<file path="src/rtl/pipelined_onehot_decoder.sv">
// pipelined_onehot_decoder: ADDR_W-bit address + enable to one-hot vector, valid/ready with 2-entry skid buffer
// Optional macro ZERO_REG_MASK_EN: address 0 decodes to an all-zero vector (hard-wired zero register).
module pipelined_onehot_decoder #(
    parameter int ADDR_W = 3
) (
    input  logic                       clk,
    input  logic                       reset,
    input  logic                       flush,
    input  logic                       in_valid,
    output logic                       in_ready,
    input  logic [ADDR_W-1:0]          in_addr,
    input  logic                       in_en,
    output logic                       out_valid,
    input  logic                       out_ready,
    output logic [(1 << ADDR_W)-1:0]   out_onehot,
    output logic [ADDR_W-1:0]          out_addr
);
    localparam int OUT_W = 1 << ADDR_W;

    typedef enum logic [1:0] {EMPTY, ONE, TWO} state_t;

    state_t              state, state_nxt;
    logic [OUT_W-1:0]    or_vec, sr_vec, dec;
    logic [ADDR_W-1:0]   or_addr, sr_addr;
    logic                acc, dlv, ld_or_in, ld_or_sr, ld_sr;

    assign in_ready   = (state != TWO) & ~reset;
    assign out_valid  = state != EMPTY;
    assign out_onehot = or_vec;
    assign out_addr   = or_addr;
    assign acc        = in_valid & in_ready;
    assign dlv        = out_valid & out_ready;

    // decode captured at accept time; optionally mask the zero register
    always_comb begin
        dec          = '0;
        dec[in_addr] = in_en;
`ifdef ZERO_REG_MASK_EN
        if (in_addr == '0) dec = '0;
`endif
    end

    // next state and register load selects from occupancy and handshakes
    always_comb begin
        state_nxt = state;
        ld_or_in  = 1'b0;
        ld_or_sr  = 1'b0;
        ld_sr     = 1'b0;
        case (state)
            EMPTY: begin
                ld_or_in  = acc;
                state_nxt = acc ? ONE : EMPTY;
            end
            ONE: begin
                ld_or_in  = acc & dlv;
                ld_sr     = acc & ~dlv;
                state_nxt = (acc & ~dlv) ? TWO : (~acc & dlv) ? EMPTY : ONE;
            end
            TWO: begin
                ld_or_sr  = dlv;
                state_nxt = dlv ? ONE : TWO;
            end
            default: state_nxt = EMPTY;
        endcase
        if (flush) state_nxt = EMPTY;
    end

    // state and storage registers; the output vector is zeroed whenever nothing is held
    always_ff @(posedge clk) begin
        if (reset) begin
            state   <= EMPTY;
            or_vec  <= '0;
            or_addr <= '0;
            sr_vec  <= '0;
            sr_addr <= '0;
        end else begin
            state <= state_nxt;
            if (state_nxt == EMPTY) or_vec <= '0;
            else if (ld_or_in) begin
                or_vec  <= dec;
                or_addr <= in_addr;
            end else if (ld_or_sr) begin
                or_vec  <= sr_vec;
                or_addr <= sr_addr;
            end
            if (ld_sr) begin
                sr_vec  <= dec;
                sr_addr <= in_addr;
            end
        end
    end
endmodule

</file>
<file path="config.mk">
export PLATFORM = asap7
export DESIGN_NAME = pipelined_onehot_decoder
export DESIGN_NICKNAME = d
export VERILOG_FILES = /design/src/rtl/pipelined_onehot_decoder.sv
export SDC_FILE = /design/constraint.sdc
export NUM_CORES = 1
export LEC_CHECK = 0
export BUFFER_PORTS_ARGS = -buffer_cell BUFx2_ASAP7_75t_R
export CAP_MARGIN = 30
export CORE_UTILIZATION = 45
export CORNER = WC
export DETAILED_ROUTE_END_ITERATION = 6
export PLACE_DENSITY = 0.73
export SLEW_MARGIN = 20
export SYNTH_ARGS = -nofsm -noshare
export SYNTH_HDL_FRONTEND = slang
export SYNTH_SLANG_ARGS = --single-unit
</file>
<file path="constraint.sdc">
# times in ps, capacitances in fF
create_clock -name clk -period 428 [get_ports clk]
set_clock_uncertainty 10 [all_clocks]
set_input_delay 85.6 -clock clk [delete_from_list [all_inputs] [get_ports clk]]
set_output_delay 85.6 -clock clk [all_outputs]
set_load 10 [all_outputs]
</file>
; ---- Word level (Yosys, flattened, before mapping)
; Index checks and enable logic that the tools add are counted.
[classes]
n_bitwise = 11
n_addsub = 0
order_cmp = 2
n_shift = 0
multipliers = 0
n_mux = 15
div = 0
eq_ne = 3
n_reduce_logical = 7
[op_table]
columns = operator, count
row1 = $mux 8, 2
row2 = $and 8x8->8, 1
row3 = $and 1x1->1, 6
row4 = $mux 2, 3
row5 = $mux 3, 2
row6 = $pmux 2 s3, 1
row7 = $mux 1, 5
row8 = $logic_not 2->1, 2
row9 = $lt 3x4->1 const B, 1
row10 = $not 1->1, 4
row11 = $reduce_bool 2->1, 2
row12 = $demux 1 s3, 1
row13 = $ge 3x1->1 const B, 1
row14 = $eq 2x1->1 const B, 1
row15 = $eq 2x2->1 const B, 1
row16 = $ne 2x2->1 const B, 1
row17 = $pmux 1 s2, 1
row18 = $reduce_and 2->1, 1
row19 = $reduce_or 2->1, 1
row20 = $logic_and 1x1->1, 1
[totals]
mem_bits_rw = 0
ff_bits = 24
latchBits = 0
wordCells = 43
mem_count = 0
output_inout_bits = 13
romBits = 0
input_bits = 9

; ---- Longest topological paths before layout
; Gate-level depths: netlist (run 1).
[depth]
depth_word = 12
mapped_depth = 6

; ---- Worst setup path after synthesis (run 1)
; Ideal clock, no wire load.
[synth_timing]
path_type = register to register
startpoint = register state[1]
endpoint = register sr_vec[0]
t_arrival_ps = 326.4
path_buffers = 1
path_stages_with_launch = 6
slack_ps = 61.7
required_time_ps = 388.1
cell_sequence = DFFHQNx1 > NAND2x1 > OR3x1 > BUFx6f > OR5x1 > AOI21x1
[synth_via]
elab_chain_cells = 5
[synth_lines]
columns = item, line
row1 = start: declaration, 22  ; state_t state, state_nxt;
row2 = start signal: assignment, 77  ; state <= state_nxt;
row3 = $ne 2x2->1 or $reduce_bool 2->1 (tied branches), "27, 28"
row4 = $and 1x1->1 (on tied branches), "27, 32"
row5 = $and 1x1->1 or $not 1->1 (tied branches), "31, 56"
row6 = $and 1x1->1, 56  ; ld_sr = acc & ~dlv;
row7 = $mux 1 *, 49  ; case (state)
row8 = end signal: assignment, 74  ; sr_vec <= '0;
row9 = end signal: assignment, 87  ; sr_vec <= dec;
row10 = end: declaration, 23  ; logic [OUT_W-1:0] or_vec, sr_vec, dec;
; Every way passes the cells marked *; elsewhere a longest branch is shown, timed or not.
; A chain may end at the register's enable or synchronous reset.

; ---- Final worst setup path (run 1)
[layout_timing]
startpoint = register state[0]
endpoint = register sr_vec[5]
; The elaborated chain is that of the path after synthesis.

==> impl_metrics.csv, run 1 <==
group,metric,value,unit
final_layout,antennaDiodeCount,0,
critical_path,critPathKind,"flop to flop",
detailed_routing,wl_per_cell,1.547,um
final_layout,fin_nets,197,
critical_path,critPathLaunchType,"flop",
critical_path,cp_slowest_cell,"DFFHQNx1",
run_status,status,"finished clean",
grt,track_usage,5.855,%
critical_path,endpoint_kind,"flop",
detailed_routing,wl,362,um
grt,grt_most_used_layer,"M2",
synth,synth_area,20.51,um^2
clock_network,h-tree-depth,1,
pwr,leakage,278.6,nW
synth,ys_warn_count,1,
sta,finalHoldViolations,0,
detailed_routing,first_iter_violations,27,
critical_path,path_delay_family,"simple AND/OR/NAND/NOR gates",
pwr,peakVddDrop,0.9180,mV
sta,clock.fmax,2.463,GHz
final_layout,fin_area,22.85,um^2
grt,grt_pass1_wl,605,um
clock_network,cts.reportedPaths.clkPinSlew,58,ps
sta,worstMarginPinSlew,155.9,ps
clock_network,cts-root-buf,"BUFx2",
die,fp.dieW,8.751,um
clock_network,cts_buffer_depth,2,
die,start_util,47.28,%
sta,period_needed,405.9,ps
clock_network,worstSkewPairLatency,70,ps
clock_network,cts_buffers,3,
detailed_routing,routed_via_density,6.637,
die,fp.coreArea,43.39,um^2
final_layout,synthToLayoutAreaGrowth,11.37,%
die,rows,24,
die,die_h,8.751,um
synth,synth_top_cell_by_area,"DFFHQNx1",
clock_network,ctsResizeCount,0,
detailed_routing,dr.pass1.iters,3,
synth,synthTopCellsByCount,"24 x DFFHQNx1, 22 x INVx1, 19 x BUFx2, 19 x NAND2x1, 15 x OA211x2",
critical_path,crit_buf_inv,2,
placement,port-buffer-count,21,
pwr,powerDensity,3913,nW/um^2
grt,first_global_vias,1482,
critical_path,cp_max_fo,12,
sta,fin_setup_tns,0,ps
grt,use_m4,1.930,%
final_layout,drive_gt1_share,31.18,%
sta,fin_crit_sh,94.85,%
hold_path,hp-class,"input pin to flop",
sta,rsz0062_at_grt,"no",
synth,synth_top_area_share,34.12,%
grt,grt_max_degree,13,
die,dieArea,76.58,um^2
clock_network,cts_tree,"built",
detailed_routing,vias,1553,
synth,ys.flop_type,"DFFHQNx1",
grt,grt_remaining_overflow,0,
placement,postPlaceCellArea,22.39,um^2
placement,post-dp-hpwl,288.3,um
synth,yosysMostFrequentCell,"DFFHQNx1",
critical_path,cp_cell_sequence,"BUFx3 -> OR2x2 -> OR3x1 -> BUFx2 -> NAND2x1 -> OA211x2",
synth,ys_seq_elements,24,
clock_network,cts_sinks,24,
critical_path,arrival,447,ps
detailed_routing,drc_errors,0,
synth,yosysUniqueCellTypes,22,
die,io-pin-count,22,
synth,synthArstFlopShare,0,%
sta,setup_viol,0,
grt,use_m3,11.15,%
detailed_routing,ant_nets,0,
synth,avgSynthCellArea,0.1193,um^2
sta,worst_slack,22.06,ps
critical_path,critPathMaxStageDelay,105,ps
placement,post-place-ws,39.66,ps
flow_run,cap_violations,0,
sta,max_slew_margin,51.29,%
synth,ys_seq_area_share,34.12,%
sta,finalMaxSlewViolations,0,
grt,m2_usage,13.55,%
synth,synth_fp_nets,181,
synth,synth_area_leaders,"DFFHQNx1 34%, OA211x2 8.5%, NAND2x1 8.1%",
critical_path,cp_data_required_time,469,ps
final_layout,final_core_util,52.65,%
synth,synth_cells,172,
placement,gp_congestion,0.4859,
[through the flow]
step	std cells	power, mW	hold WS (ps)
floorplan	172	0.06878	83.61
global placement	228	0.07091	85.98
detailed placement	228	0.07122	86.39
CTS	232	0.08922	26.67
global route	234	0.09174	27.04
finish	234	0.08941	29.26
[per-layer routing]
layer	vias to the layer above	wire length, um
M7	-	0
M6	0	0
M5	0	13
M4	15	31
M3	84	167
M2	824	150
M1	630	-
[worst reg2reg max path: stages, from the launching register on]
cell	delay, ps
DFFHQNx1	105
BUFx3	43
OR2x2	41
OR3x1	58
BUFx2	61
NAND2x1	26
OA211x2	41
[layout by cell type, fill, tap and decap left out, types with 2 or more instances in the layout]
cell type | netlist | layout
AND2x2 | 4 | 4
AND3x1 | 2 | 2
AND4x1 | 14 | 14
AO21x1 | 7 | 7
AO221x1 | 8 | 8
AOI21x1 | 10 | 10
BUFx2 | 19 | 35
DFFHQNx1 | 24 | 24
INVx1 | 22 | 22
NAND2x1 | 19 | 19
NOR2x1 | 6 | 6
OA211x2 | 15 | 15
OAI21x1 | 3 | 3
OR2x2 | 2 | 2
OR3x1 | 3 | 3
OR4x1 | 6 | 6
OR5x1 | 2 | 2
[cells by family (layout without fill, tap and decap cells)]
family | count (synthesis) | after routing | synth area share (%)
AOI/OAI and AO/OA | 46 | 46 | 26.44
buffers and inverters | 44 | 58 | 13.01
DFF | 24 | 24 | 34.12
and+or+nand+nor | 58 | 58 | 26.44
[what timing repair did]
action,CTS,global route
endpoints found under the setup margin,1,1
setup buffers,1,2
hold buffers,0,0
[sequential cells by signal (all words and copies together), names as in the netlist]
name	flops
out_addr	3
sr_vec	8
sr_addr	3
state	2
out_onehot	8
[layout make-up]
class | instances | area [um^2]
Multi-Input combinational cell | 104 | 10.85
Clock buffer | 3 | 0.2187
Timing Repair Buffer | 33 | 2.420
Sequential cell | 24 | 6.998
Tap cell | 48 | 1.400
Inverter | 22 | 0.9623
Fill cell | 231 | 20.54
[path summary, 6_finish.rpt]
kind                                        startpoint                      to  slack, ps  depth (start not counted)
worst min register to register  sr_vec[0]$_SDFFE_PP0P_  sr_vec[0]$_SDFFE_PP0P_         85                          2
worst max-delay path               state[0]$_SDFF_PP0_  sr_vec[5]$_SDFFE_PP0P_         22                          6
worst min-delay path                             reset  sr_vec[0]$_SDFFE_PP0P_         29                          2
worst max register to register     state[0]$_SDFF_PP0_  sr_vec[5]$_SDFFE_PP0P_         22                          6
[power breakdown]
group	switching, mW	total, mW	leakage, nW	internal [mW]
clock network	0.0144	0.0201	2.83	0.00570
registers	0.000517	0.0535	60.7	0.0529
logic	0.0100	0.0158	215	0.00558
(Power assumes the default switching activity.)
==> run 2, diff against run 1 <==
==> constraint.sdc (replaced) <==
# times in ps, capacitances in fF
create_clock -name clk -period 428 [get_ports clk]
set_clock_uncertainty 10 [all_clocks]
set_input_delay 42.8 -clock clk [delete_from_list [all_inputs] [get_ports clk]]
set_output_delay 42.8 -clock clk [all_outputs]
set_load 10 [all_outputs]
==> impl_metrics.csv, run 2 (synthesis results as in run 1) <==
group,metric,value,unit
clock_network,cts_sinks,24,
sta,finalHoldViolations,0,
clock_network,cts_buffer_depth,2,
sta,worst_slack,25.84,ps
pwr,powerDensity,4097,nW/um^2
critical_path,r2r_setup_slack,29,ps
detailed_routing,first_iter_violations,40,
clock_network,ctsResizeCount,0,
final_layout,layout_commonest_cell,"BUFx2",
die,fp.dieW,8.751,um
final_layout,synthToLayoutAreaGrowth,11.87,%
die,die_h,8.751,um
hold_path,min_from,"in_addr[0]",
detailed_routing,dr.pass1.iters,4,
sta,finalMaxSlewViolations,0,
die,rows,24,
grt,grt_pass1_wl,611,um
grt,grt_remaining_overflow,0,
clock_network,worstSkewPairLatency,74,ps
placement,port-buffer-count,21,
critical_path,critPathLaunchType,"flop",
critical_path,worstReg2RegStart,"state[1]$_SDFF_PP0_",
clock_network,cts.reportedPaths.clkPinSlew,64,ps
final_layout,final_core_util,52.89,%
critical_path,r2r-end,"sr_vec[3]$_SDFFE_PP0P_",
detailed_routing,ant_nets,0,
hold_path,hp-class,"input pin to flop",
pwr,leakage,280.5,nW
final_layout,fin_nets,197,
clock_network,cts_tree,"built",
sta,rsz0062_at_grt,"no",
grt,track_usage,6.034,%
sta,max_slew_margin,50.86,%
critical_path,reg2reg_depth,6,
detailed_routing,vias,1526,
grt,first_global_vias,1409,
clock_network,h-tree-depth,1,
die,io-pin-count,22,
die,dieArea,76.58,um^2
detailed_routing,routed_via_density,6.494,
detailed_routing,drc_errors,0,
clock_network,cts_buffers,3,
flow_run,cap_violations,0,
die,start_util,47.28,%
run_status,status,"finished clean",
sta,worstMarginPinSlew,157.3,ps
sta,period_needed,402.2,ps
placement,gp_congestion,0.5014,
critical_path,cp_data_required_time,375,ps
hold_path,min_path_cells,3,
hold_path,hold_end,"sr_vec[4]$_SDFFE_PP0P_",
final_layout,antennaDiodeCount,0,
die,fp.coreArea,43.39,um^2
critical_path,critPathKind,"flop to primary output",
sta,fin_setup_tns,0,ps
sta,clock.fmax,2.487,GHz
clock_network,cts-root-buf,"BUFx2",
final_layout,drive_gt1_share,31.55,%
critical_path,arrival,349,ps
sta,fin_crit_sh,93.96,%
detailed_routing,wl,376,um
detailed_routing,wl_per_cell,1.600,um
grt,grt_max_degree,15,
final_layout,final_cell_mix,"36 x BUFx2, 24 x DFFHQNx1, 22 x INVx1",
placement,post-dp-hpwl,283.5,um
pwr,peakVddDrop,1.077,mV
sta,setup_viol,0,
critical_path,cp_max_fo,4,
placement,post-place-ws,51.43,ps
critical_path,endpoint_kind,"primary output",
-- run 2: changes by cell type in the layout (fill, tap and decap cells not counted) --
cell and change:
BUFx3 -1, BUFx4f +1, BUFx2 +1
-- run 2: area by class of cell --
class | count | area [um^2]
fill | 229 | 20.44
multi-input combinational | 104 | 10.85
sequential | 24 | 6.998
timing repair buffer | 33 | 2.406
tap | 48 | 1.400
inverter | 22 | 0.9623
clock buffer | 4 | 0.3353
-- run 2: worst max-delay path by stage --
stage               slack [ps]                     end  cells past startpoint           startpoint
global placement            59  sr_vec[1]$_SDFFE_PP0P_                      5  state[0]$_SDFF_PP0_
global route                15                in_ready                      4  state[1]$_SDFF_PP0_
CTS                        0.6                in_ready                      4  state[1]$_SDFF_PP0_
detailed placement          51  sr_vec[2]$_SDFFE_PP0P_                      5  state[0]$_SDFF_PP0_
floorplan                   62  sr_vec[0]$_SDFFE_PP0P_                      5  state[1]$_SDFF_PP0_
finish                      26                in_ready                      4  state[1]$_SDFF_PP0_
-- run 2: report_power, final --
| group | leakage [nW] | internal (mW) | switching (mW) |
|---|---|---|---|
| clock | 4.71 | 0.00898 | 0.0158 |
| combinational | 215 | 0.00538 | 0.00999 |
| sequential | 60.7 | 0.0530 | 0.000640 |
| total | 281 | 0.0673 | 0.0264 |
-- run 2: layer usage --
metal | track usage (%) | wire length (um)
M2 | 13.75 | 150
M7 | 0 | 0
M5 | 2.189 | 12
M6 | 0 | 0
M3 | 11.40 | 182
M4 | 2.091 | 30
-- run 2: metrics by stage --
step / hold WS, ps / instance area, um^2 / instances / power [mW]
finish: 9.146 / 22.95 / 235 / 0.09402
detailed placement: 85.92 / 22.25 / 226 / 0.07101
global route: 10.43 / 22.95 / 235 / 0.09624
floorplan: 47.97 / 20.51 / 172 / 0.06878
global placement: 83.63 / 22.25 / 226 / 0.07073
CTS: 8.250 / 22.73 / 232 / 0.09416
-- run 2: critical path, stage by stage (launching register included) --
cell and delay [ps]:
DFFHQNx1 105, INVx1 41, AND2x2 48, NOR2x1 19, BUFx2 61
-- run 2: timing repair --
action,CTS,global route
endpoints found under the hold margin,3,0
endpoints found under the setup margin,0,1
setup buffers,0,3
hold buffers,2,0
==> run 3, diff against run 2 <==
--- a/config.mk
+++ b/config.mk
@@ -6,9 +6,9 @@
 export NUM_CORES = 1
 export LEC_CHECK = 0
 export BUFFER_PORTS_ARGS = -buffer_cell BUFx2_ASAP7_75t_R
-export CAP_MARGIN = 30
 export CORE_UTILIZATION = 45
 export CORNER = WC
+export CTS_BUF_LIST = BUFx4_ASAP7_75t_R BUFx8_ASAP7_75t_R
 export DETAILED_ROUTE_END_ITERATION = 6
 export PLACE_DENSITY = 0.73
 export SLEW_MARGIN = 20
==> impl_metrics.csv, run 3 (synthesis results as in run 1) <==
group,metric,value,unit
clock_network,h-tree-depth,1,
detailed_routing,wl,377,um
grt,grt_max_degree,15,
detailed_routing,wl_m4,34,um
detailed_routing,first_iter_violations,54,
placement,port-buffer-count,21,
grt,track_usage,6.015,%
critical_path,critPathMaxStageDelay,98,ps
clock_network,cts_buffers,3,
critical_path,cp_cell_sequence,"INVx1 -> AND2x2 -> NOR2x1 -> BUFx2",
sta,period_needed,397.7,ps
detailed_routing,m2Wirelength,147,um
sta,setup_viol,0,
pwr,leakage,284.1,nW
detailed_routing,dr.pass1.iters,4,
detailed_routing,wl_per_cell,1.604,um
clock_network,cts_tree,"built",
sta,fin_setup_tns,0,ps
final_layout,final_cell_mix,"33 x BUFx2, 24 x DFFHQNx1, 22 x INVx1",
critical_path,endpoint_kind,"primary output",
flow_run,cap_violations,0,
sta,finalMaxSlewViolations,0,
die,die_h,8.751,um
detailed_routing,m3_length,182,um
placement,post-place-ws,51.43,ps
critical_path,cp_max_fo,4,
critical_path,cp_data_required_time,375,ps
detailed_routing,ant_nets,0,
hold_path,hp-class,"input pin to flop",
final_layout,drive_gt1_share,31.55,%
grt,grt_pass1_wl,611,um
sta,worst_slack,30.32,ps
placement,gp_congestion,0.5014,
clock_network,cts-root-buf,"BUFx4",
sta,finalHoldViolations,0,
clock_network,cts_buffer_depth,2,
die,rows,24,
detailed_routing,routed_via_density,6.557,
pwr,powerDensity,4360,nW/um^2
sta,rsz0062_at_grt,"no",
clock_network,worstSkewPairLatency,76,ps
final_layout,fin_nets,197,
sta,clock.fmax,2.515,GHz
critical_path,critPathLaunchType,"flop",
die,dieArea,76.58,um^2
critical_path,arrival,345,ps
die,io-pin-count,22,
die,fp.coreArea,43.39,um^2
final_layout,antennaDiodeCount,0,
sta,fin_crit_sh,92.92,%
grt,grt_remaining_overflow,0,
final_layout,synthToLayoutAreaGrowth,12.58,%
detailed_routing,drc_errors,0,
final_layout,layout_commonest_cell,"BUFx2",
placement,post-dp-hpwl,283.5,um
pwr,peakVddDrop,1.160,mV
detailed_routing,vias,1541,
sta,max_slew_margin,50.66,%
run_status,status,"finished clean",
critical_path,critPathKind,"flop to primary output",
grt,first_global_vias,1405,
clock_network,cts.reportedPaths.clkPinSlew,38,ps
critical_path,cp_slowest_cell,"DFFHQNx1",
die,fp.dieW,8.751,um
die,start_util,47.28,%
sta,worstMarginPinSlew,157.9,ps
clock_network,cts_sinks,24,
==> run 3: final timing paths <==
| kind | startpoint | end | slack (ps) | cells after the start |
|---|---|---|---|---|
| hold reg to reg | sr_vec[0]$_SDFFE_PP0P_ | sr_vec[0]$_SDFFE_PP0P_ | 88 | 2 |
| setup reg to reg | state[1]$_SDFF_PP0_ | sr_vec[3]$_SDFFE_PP0P_ | 37 | 6 |
| hold / removal | in_addr[0] | sr_vec[4]$_SDFFE_PP0P_ | 13 | 3 |
| setup / recovery | state[1]$_SDFF_PP0_ | in_ready | 30 | 4 |
==> run 3: per-stage QoR <==
stage,instance area [um^2],utilization (%),hold slack (ps),power [mW],cells
6_report,23.09,53.23,13.46,0.1007,235
5_1_grt,23.09,53.23,17.28,0.1032,235
4_1_cts,22.88,52.72,13.13,0.1011,232
3_5_place_dp,22.25,51.28,85.92,0.07101,226
3_3_place_gp,22.25,51.28,83.63,0.07073,226
2_1_floorplan,20.51,-,47.97,0.06878,172
==> run 3: area by class of cell <==
class / count / area (um^2)
timing repair buffer: 33 / 2.406
inverter: 22 / 0.9623
fill: 226 / 20.30
multi-input combinational: 104 / 10.85
tap: 48 / 1.400
sequential: 24 / 6.998
clock buffer: 4 / 0.4811
==> run 3: layer usage <==
| metal | vias to the layer above | part of all wire [%] | GRT usage (%) |
|---|---|---|---|
| M1 | 631 | - | - |
| M2 | 800 | 39 | 13.80 |
| M3 | 92 | 48 | 11.40 |
| M4 | 18 | 9.0 | 1.930 |
| M5 | 0 | 3.2 | 2.189 |
| M6 | 0 | 0 | 0 |
| M7 | - | 0 | 0 |
==> run 3: power by group <==
group          leakage, nW  total (mW)  switching, mW  internal (mW)
clock network         8.25      0.0314         0.0153         0.0161
logic                  215      0.0156         0.0100        0.00538
registers             60.7      0.0537       0.000640         0.0530
==> run 3: worst max-delay path, delay by kind of cell (launching register included) <==
family | cells | cell delay (ps)
buffers and inverters | 2 | 102
DFF | 1 | 98
and+or+nand+nor | 2 | 67
==> run 3: what timing repair did <==
action                     CTS  global route
hold endpoints to repair     3             0
gates resized for setup      0             0
hold buffers                 2             0
setup buffers                0             3
setup endpoints to repair    0             1
